$ cat config.mk
export PLATFORM = asap7
export DESIGN_NAME = mem_arbiter
export DESIGN_NICKNAME = d
export VERILOG_FILES = /design/src/rtl/mem_arbiter.sv
export SDC_FILE = /design/constraint.sdc
export NUM_CORES = 1
export LEC_CHECK = 0
export BUFFER_PORTS_ARGS = -buffer_cell BUFx2_ASAP7_75t_R
export CAP_MARGIN = 10
export CORE_ASPECT_RATIO = 1.75
export CORE_UTILIZATION = 41
export CORNER = BC
export CTS_CLUSTER_SIZE = 12
export DETAILED_ROUTE_END_ITERATION = 8
export HOLD_SLACK_MARGIN = 8.0
export PLACE_DENSITY = 0.88
export SLEW_MARGIN = 20
export SYNTH_ARGS = -nofsm -noshare
export SYNTH_HDL_FRONTEND = slang
export SYNTH_SLANG_ARGS = --single-unit
$ cat constraint.sdc
# times in ps, capacitances in fF
create_clock -name CLK -period 200 [get_ports CLK]
set_input_delay 20 -clock CLK [delete_from_list [all_inputs] [get_ports CLK]]
set_output_delay 20 -clock CLK [all_outputs]
set_load 0.5 [all_outputs]
$ cat src/rtl/mem_arbiter.sv
// Single-port RAM arbiter between instruction fetch and data ports.
// Data has priority, with a bounded streak so a pending fetch is never starved.
module mem_arbiter #(
    parameter int unsigned MAX_DSTREAK = 4,
    parameter logic [31:0] ERR_WORD    = 32'hBAD1BAD1
) (
    input  logic        CLK,
    input  logic        nRST,
    input  logic        iREN,
    input  logic [31:0] iaddr,
    output logic [31:0] iload,
    output logic        iwait,
    input  logic        dREN,
    input  logic        dWEN,
    input  logic [31:0] daddr,
    input  logic [31:0] dstore,
    output logic [31:0] dload,
    output logic        dwait,
    input  logic        halt,
    output logic        ramREN,
    output logic        ramWEN,
    output logic [31:0] ramaddr,
    output logic [31:0] ramstore,
    input  logic [31:0] ramload,
    input  logic [1:0]  ramstate,
    output logic        halted,
    output logic        err_flag,
    output logic [15:0] icount,
    output logic [15:0] dcount
);

    typedef enum logic [1:0] {IDLE, IGRANT, DGRANT, HALTED} state_t;

    localparam logic [1:0] RAM_ACCESS = 2'd2;
    localparam logic [1:0] RAM_ERROR  = 2'd3;
    localparam logic [3:0] STREAK_MAX = 4'(MAX_DSTREAK);

    state_t      state;
    logic [3:0]  streak;
    logic        dreq;
    logic        i_live;
    logic        d_live;
    logic        resp;
    logic        i_done;
    logic        d_done;
    logic [31:0] rd_data;

    // A grant is only live while its requester still asserts; dropping it aborts.
    assign dreq    = dREN | dWEN;
    assign i_live  = (state == IGRANT) && iREN;
    assign d_live  = (state == DGRANT) && dreq;
    assign resp    = (ramstate == RAM_ACCESS) || (ramstate == RAM_ERROR);
    assign i_done  = i_live && resp;
    assign d_done  = d_live && resp;
    assign rd_data = (ramstate == RAM_ERROR) ? ERR_WORD : ramload;
    assign halted  = (state == HALTED);

    always_comb begin
        // NOTE: every output gets a default first so no path can infer a latch.
        ramREN   = 1'b0;
        ramWEN   = 1'b0;
        ramaddr  = '0;
        ramstore = '0;
        iload    = '0;
        dload    = '0;
        iwait    = iREN && !i_done;
        dwait    = dreq && !d_done;
        if (i_live) begin
            ramREN  = 1'b1;
            ramaddr = iaddr;
            if (resp) iload = rd_data;
        end
        if (d_live) begin
            ramREN   = !dWEN;
            ramWEN   = dWEN;
            ramaddr  = daddr;
            ramstore = dstore;
            if (resp) dload = rd_data;
        end
        if (state == HALTED) begin
            iwait = 1'b1;
            dwait = 1'b1;
        end
    end

    // NOTE: sequential state uses non-blocking assignments only, so every
    // register samples pre-edge values regardless of statement order.
    always_ff @(posedge CLK or negedge nRST) begin
        if (!nRST) begin
            state    <= IDLE;
            streak   <= '0;
            icount   <= '0;
            dcount   <= '0;
            err_flag <= 1'b0;
        end else begin
            if (!iREN || i_done)
                streak <= '0;
            else if (d_done && streak != 4'hF)
                streak <= streak + 4'd1;

            if (i_done) icount <= icount + 16'd1;
            if (d_done) dcount <= dcount + 16'd1;
            if ((i_done || d_done) && ramstate == RAM_ERROR) err_flag <= 1'b1;

            case (state)
                IDLE: begin
                    if (halt)
                        state <= HALTED;
                    else if (dreq && !(iREN && streak >= STREAK_MAX))
                        state <= DGRANT;
                    else if (iREN)
                        state <= IGRANT;
                end
                IGRANT: begin
                    if (!iREN)
                        state <= IDLE;
                    else if (i_done)
                        state <= halt ? HALTED : IDLE;
                end
                DGRANT: begin
                    if (!dreq)
                        state <= IDLE;
                    else if (d_done)
                        state <= halt ? HALTED : IDLE;
                end
                default: state <= HALTED;
            endcase
        end
    end

endmodule
**Word level (Yosys, flattened, before mapping)**

Index checks and enable logic that the tools add are counted.

- Latch bits: 0
- Logic and storage cells: 63
- Memories kept: 0
- Memory bits (read-only): 0
- Bits in registers: 39
- RAM bits: 0

- Multipliers: 0
- Mux-type cells: 23
- Bitwise operators: 1
- Reduce and logical (&&, ||, !) cells: 21
- Shifts and indexed selects: 0
- Div/mod/pow operators: 0
- Magnitude comparators: 1
- Equality and inequality tests: 9
- Add/sub/neg operators: 3

Operators with widths:

| cell | number |
|---|---|
| $mux 32 | 7 |
| $add 16x1->16 const B | 2 |
| $mux 2 | 8 |
| $logic_and 1x1->1 | 10 |
| $eq 2x2->1 const B | 4 |
| $mux 4 | 2 |
| $ne 4x4->1 const B | 2 |
| $ne 3x3->1 const B | 2 |
| $pmux 2 s3 | 1 |
| $logic_not 1->1 | 5 |
| $mux 1 | 5 |
| $add 4x1->4 const B | 1 |
| $ge 4x3->1 const B | 1 |
| $logic_or 1x1->1 | 3 |
| $reduce_and 3->1 | 1 |
| $eq 2x1->1 const B | 1 |
| $logic_not 2->1 | 1 |
| $reduce_bool 2->1 | 1 |
| $or 1x1->1 | 1 |

**Depth between registers and ports, before layout**

Gate-level depths: netlist of the first run.

- Depth after elaboration: 7
- Gate-level depth with buffers: 6
- Depth with buffers taken out: 4

**Worst setup path after synthesis of the first run**

OpenSTA, ideal clock, no wires.

- Path type: reg2reg
- From: register dcount[3]
- To: register dcount[12]
- Path buffers: 0
- Setup slack: 10.0 ps
- Stages on the path, launching flop included: 5
- Arrival: 174.8 ps
- Cell sequence: DFFASRHQNx1 -> OR4x1 -> OR4x2 -> OR5x1 -> XNOR2x1

- Word-level cells in the longest chain between the ends: 1

RTL lines:

| element | RTL line | text |
|---|---|---|
| from (decl) | 29 | `output logic [15:0] dcount` |
| from (signal assigned) | 102 | `if (d_done) dcount <= dcount + 16'd1;` |
| $add 16x1->16 | 102 |  |

Every way passes these cells.
A chain may end at the register's enable or synchronous reset.

**Worst setup path in the final report of the first run**

- From: register state[1]
- To: output port iload[15]

- Word-level cells in the longest chain between the ends: 3

RTL lines:

| element | RTL line | text |
|---|---|---|
| from (decl) | 38 | `state_t state;` |
| from (signal assigned) | 118 | `state <= halt ? HALTED : IDLE;` |
| from (signal assigned) | 124 | `state <= halt ? HALTED : IDLE;` |
| $eq 2x1->1 | 50 | `assign i_live = (state == IGRANT) && iREN;` |
| $logic_and 1x1->1 | 50 |  |
| $mux 32 | 68 | `if (i_live) begin` |
| to (decl) | 11 | `output logic [31:0] iload,` |

Every way passes these cells.

==> out/results.txt, run 1 <==
DR pass1 iterations - 4
pre-CTS setup slack - 14.3 ps
Register Area - 14.8 sq um
Post-route DRC - 0
critical path type - reg2out
PwrDens - 25500 nW/um^2
setup violators final - 132
Final Hold Violating Endpoints - 0
CTS root buf - BUFx4
worst skew pair latency - 42 ps
Clock Path Buffers - 2
layout cell share with drive strength beyond 1 - 66.6%
Post-synth ARST share - 100%
drt total wl - 1.90 mm
RR Startpoint - state[1]
post-DP HPWL - 1.40 mm
Synth area leaders - DFFASRHQNx1 (32%), AO22x1 (9.1%), OA21x2 (8.0%)
first-pass GRT wire length - 2.72 mm
Yosys top cell by area - DFFASRHQNx1
GP Congestion - 0.618
Pint - 1.38 mW
Rel. slew slack - 59.4%
vias per inst - 6.45
Sw Share - 34.4%
Iteration-0 DRC Markers - 129
total power draw - 2.11 mW
LEAKAGE - 56.2 nW
Worst Path Max Fanout - 9
dominant synthesized flop cell - DFFASRHQNx1
Initial Util - 42.2%
RSZ-0062 raised after global routing - yes
worst path arrival time - 192 ps
setup slack after layout - -11.6 ps
final instance area - 82.7 sq um
cts bufs inserted - 5
nets - 869
total track usage - 13.2%
largest net degree at the start of global routing - 40
Worst Tran Pin Value - 130 ps
R2R Setup Slk - -3 ps
#FFs+latches synth - 39
DR WL/cell - 2.27 um
Setup Skew - 2.43 ps
M3 wire len - 922 um
post-placement cell count - 796
core area - 109 sq um
row cnt - 51
ANT nets after route - 0
via count - 5395
M2 wire length - 511 um
grt total ovfl - 0
Slew Viols, Final - 0
H-tree depth - 2
# diodes - 0
Multi-input gate area - 29.4 sq um
fin crit share - 106%
vias in the first global route - 5117
hold_ws - 8.60 ps
Reg2Reg Capture Point - icount[13]
CTS tree - built
Flop pwr share - 19.5%
max_cap viols - 0
commonest non-fill, non-tap cell in the layout - BUFx2
sw power - 0.726 mW
Area Overhead vs Synth - 79.5%
final non-filler cell total - 836
CP Launch Type - flop
clk slew on worst S/H paths - 16 ps
Die ar. - 160 sq um
Yosys top cell area share - 32.1%
Post-DP Area - 72.5 sq um
Critical Path Sink Type - output port
failing checks - negative setup slack
Final Critical Period - 212 ps
Ports - 302
VDD IR max - 6.86 mV
# port buffers - 301
Fill cells - 536
Post-Syn Instances - 365
commonest non-fill, non-tap cells in the layout - BUFx2 (198), BUFx3 (110), INVx1 (42)
WP data required - 180 ps
yosys warns - 1
Cell variety after synth - 26
HP Class - in2async
detailed-routed wire length on M4 - 295 um
Sinks on Clock Net - 39
synthesized cell area - 46.1 sq um
Die X - 10.0 um
status - complete, but fails checks
Comb pwr share - 71.1%
mean post-synth cell area - 0.126 sq um
clock share of power - 9.3%
highest clock rate - 4730 MHz
FF-to-FF path depth - 6
Die H - 16.0 um
Seq/Total Area, Yosys - 32.1%
synthesized netlist by cell type (2+ instances only):
cell type	count
AND2x2	39
AND3x1	37
AND4x1	2
AO21x1	7
AO22x1	32
AOI21x1	2
BUFx2	27
BUFx3	2
DFFASRHQNx1	39
INVx1	43
NAND2x1	4
NOR2x1	6
OA211x2	7
OA21x2	36
OAI21x1	2
OR2x2	6
OR3x1	16
OR4x1	18
OR5x1	7
XNOR2x1	11
XNOR2x2	17
power by group through the flow:
stage	sequential, mW	combinational (mW)	clock [mW]
finish	0.412	1.50	0.197
global route	0.417	1.55	0.207
CTS	0.411	1.38	0.199
detailed placement	0.420	1.06	0
global placement	0.417	1.04	0
floorplan	0.414	0.614	0
flip-flops by register name, summed over array words and instances, names as in the netlist:
signal / count
dcount: 16
icount: 16
streak: 4
state: 2
err_flag: 1
metrics by stage:
step / TNS (ps) / utilization [%]
global placement: 0 / 66.3
global route: -1744 / 75.7
CTS: -723 / 73.1
detailed placement: 0 / 66.3
finish: -1014 / 75.7
floorplan: 0 / -
routing by layer:
layer  vias to the layer above  GRT usage (%)  share of wire (%)
M1                        1946              -                  -
M2                        2742           24.6                 27
M3                         543           27.1                 49
M4                         164           6.10                 16
M5                           0           6.92                8.9
M6                           0              0                  0
M7                           -              0                  0
layout make-up:
| cell class | count | area share, % |
|---|---|---|
| multi-input combinational | 253 | 35.5 |
| tie | 39 | 2.06 |
| tap | 102 | 3.60 |
| sequential | 39 | 17.9 |
| timing repair buffer | 351 | 37.5 |
| inverter | 44 | 2.36 |
| clock buffer | 8 | 1.08 |
what timing repair did:
item,4_1_cts,5_1_grt
pin swaps,19,33
cloned,16,3
setup buffers,9,2
endpoints found under the setup margin,131,134
resized for setup,177,56
hold buffers,2,0
endpoints found under the hold margin,40,0
worst max-delay path by stage:
stage | start | to | slack, ps | cells past startpoint
6_report | state[1] | iload[15] | -12 | 5
4_1_cts | state[1] | iload[15] | -10 | 5
3_3_place_gp | state[1] | icount[13] | 16 | 5
2_1_floorplan | dcount[3] | dcount[12] | 10 | 4
3_5_place_dp | state[1] | icount[13] | 14 | 5
5_1_grt | state[1] | iwait | -17 | 5
logic make-up after synthesis:
family	Yosys count	synth area share, %
AND/OR/NAND/NOR	136	27.0
AO/OA/AOI/OAI	88	21.9
buffers and inverters	73	8.86
flip-flops	39	32.1
XOR/XNOR	28	10.1
other	1	0.0949
critical path, cell delays in order (launching register included):
cell	delay, ps
DFFASRHQNx1	50
BUFx6f	17
AND4x2	33
BUFx6f	18
OA21x2	17
BUFx3	12
Power figures use the tool's default switching activity.
==> run 2: changes to the inputs <==
Settings changed: CORE_UTILIZATION 41 to 37, PLACE_DENSITY 0.88 to 0.85.
Clock period 200 ps to 180 ps, I/O delays scaled along.
==> run 2 against run 1 <==
The run still ends with negative setup slack unresolved. Die area rose by 9.0%. Wire length fell by 3.6%. Setup slack got worse by 23 ps. Flip-flop and latch count did not move. Clock skew fell by 0.22 ps. Sequential power rose by 8.5%. Cell count rose by 2.3%. Worst hold slack got worse by 1.3 ps. Clock power rose by 23%. First-iteration DRC count fell by 33%. Power rose by 16%. Combinational power rose by 18%. Critical endpoint is now iload[16]. Largest cell class unchanged.
==> out/results.txt, run 2 (synthesis results as in run 1) <==
# diodes - 0 (unchanged)
commonest non-fill, non-tap cells in the layout - BUFx2 (199), BUFx3 (127), INVx1 (41), DFFASRHQNx1 (39), TIEHIx1 (39)
cts bufs inserted - 5 (unchanged)
H-tree depth - 2 (unchanged)
clock share of power - 9.8% (+0.5 points)
drt total wl - 1.83 mm (-3.6%)
Worst Tran Pin Value - 124 ps (-5.63 ps)
DR WL/cell - 2.14 um (-5.8%)
Die X - 10.4 um (+4.2%)
GP Congestion - 0.626 (+1.3%)
Ports - 302 (unchanged)
total track usage - 11.3% (-2.0 points)
Worst Path Max Fanout - 9 (unchanged)
via count - 5349 (-0.85%)
status - complete, but fails checks
WP data required - 162 ps (-18 ps)
failing checks - negative setup slack
Sw Share - 33.4% (-1.0 points)
core area - 122 sq um (+12%)
Core Util, Final - 69.3% (-6.4 points)
first-pass GRT wire length - 2.58 mm (-5.3%)
PwrDens - 29100 nW/um^2 (+14%)
largest net degree at the start of global routing - 40 (unchanged)
critical path type - reg2out
final instance area - 84.5 sq um (+2.2%)
VDD IR max - 7.63 mV (+11%)
Fill cells - 627 (+17%)
Sinks on Clock Net - 39 (unchanged)
row cnt - 54 (+5.9%)
ANT nets after route - 0 (unchanged)
vias in the first global route - 5017 (-2.0%)
Initial Util - 37.8% (-4.4 points)
worst path arrival time - 196 ps (+5 ps)
Post-route DRC - 0 (unchanged)
max_cap viols - 0 (unchanged)
LEAKAGE - 57.9 nW (+3.1%)
CTS root buf - BUFx4
RSZ-0062 raised after global routing - yes
Flop pwr share - 18.2% (-1.3 points)
nets - 882 (+1.5%)
# port buffers - 301 (unchanged)
highest clock rate - 4660 MHz
Clock Path Buffers - 2 (unchanged)
Final Critical Period - 214 ps
Iteration-0 DRC Markers - 87 (-33%)
post-DP HPWL - 1.38 mm (-1.3%)
layout cell share with drive strength beyond 1 - 67.5% (+0.85 points)
Area Overhead vs Synth - 83.4%
fin crit share - 119%
CTS tree - built
M3 Usage GRT - 23.7% (-3.4 points)
HP Class - in2async
Post-DP Area - 73.9 sq um (+2.0%)
worst skew pair latency - 42 ps (about the same)
vias per inst - 6.26 (-3.1%)
CP Launch Type - flop
Comb pwr share - 72.0% (+0.9 points)
Die H - 16.8 um (+4.6%)
GR Util M4 - 5.19% (-0.90 points)
Final Hold Violating Endpoints - 0 (unchanged)
GRT busiest layer - M3
DR pass1 iterations - 4 (unchanged)
sw power - 0.821 mW (+13%)
routing usage on M2 - 21.4% (-3.2 points)
Pint - 1.63 mW (+18%)
clk slew on worst S/H paths - 18 ps (about the same)
commonest non-fill, non-tap cell in the layout - BUFx2
Largest regs - dcount: 16 flops, icount: 16 flops, streak: 4 flops
pre-CTS setup slack - -3.41 ps (-17.8 ps)
setup violators final - 162 (+23%)
Rel. slew slack - 61.1% (+1.8 points)
grt total ovfl - 0 (unchanged)
Setup Skew - 2.20 ps (-0.223 ps)
setup slack after layout - -34.4 ps (-22.9 ps)
Slew Viols, Final - 0 (unchanged)
Critical Path Sink Type - output port
Die ar. - 175 sq um (+9.0%)
-- run 2: metal layers --
metal / up-vias / wire [um]
M7: - / 0
M6: 0 / 0
M5: 0 / 122
M4: 166 / 215
M3: 481 / 923
M2: 2730 / 567
M1: 1972 / -
-- run 2: final timing paths --
| kind | start | to | slack [ps] | cells past startpoint |
|---|---|---|---|---|
| max | state[1] | iload[16] | -34 | 5 |
| min | nRST | dcount[8] | 7 | 2 |
| max reg2reg | state[0] | icount[13] | -27 | 6 |
| min reg2reg | dcount[15] | dcount[15] | 42 | 2 |
| max in group asynchronous | nRST | dcount[1] | 148 | 2 |
| min in group CLK | dREN | state[0] | 10 | 4 |
-- run 2: layout make-up --
type | count | area, sq um | area share (%)
Multi-Input combinational cell | 253 | 29.4 | 34.8
Timing Repair Buffer | 364 | 32.5 | 38.5
Clock buffer | 7 | 0.919 | 1.09
Clock inverter | 1 | 0.0729 | 0.0863
Tie cell | 39 | 1.71 | 2.02
Sequential cell | 39 | 14.8 | 17.5
Inverter | 44 | 1.97 | 2.33
Tap cell | 108 | 3.15 | 3.73
-- run 2: worst max-delay path, cell delays in order, from the launching register on --
cell	delay (ps)
DFFASRHQNx1	47
BUFx3	20
AND4x2	37
BUFx6f	19
OA21x2	17
BUFx3	12
-- run 2: timing repair --
item | 4_1_cts | 5_1_grt
hold buffers | 1 | 0
gates resized for setup | 68 | 139
endpoints found under the setup margin | 139 | 157
endpoints found under the hold margin | 39 | 0
setup buffers | 8 | 7
cloned | 5 | 14
pin swaps | 13 | 71
-- run 2: power by group through the flow --
stage,clock network (mW),registers [mW],logic (mW)
5_1_grt,0.252,0.453,1.82
3_3_place_gp,0,0.451,1.24
4_1_cts,0.243,0.446,1.45
3_5_place_dp,0,0.454,1.26
2_1_floorplan,0,0.461,0.683
6_report,0.242,0.447,1.77
-- run 2: per-stage QoR --
step	instances	power [mW]	hold WS [ps]	TNS, ps
floorplan	403	1.14	1.10	-40.1
global placement	812	1.69	42.0	-4.52
detailed placement	812	1.71	41.9	-9.06
CTS	834	2.14	9.27	-3802
global route	855	2.53	8.88	-5184
finish	855	2.46	7.35	-4220
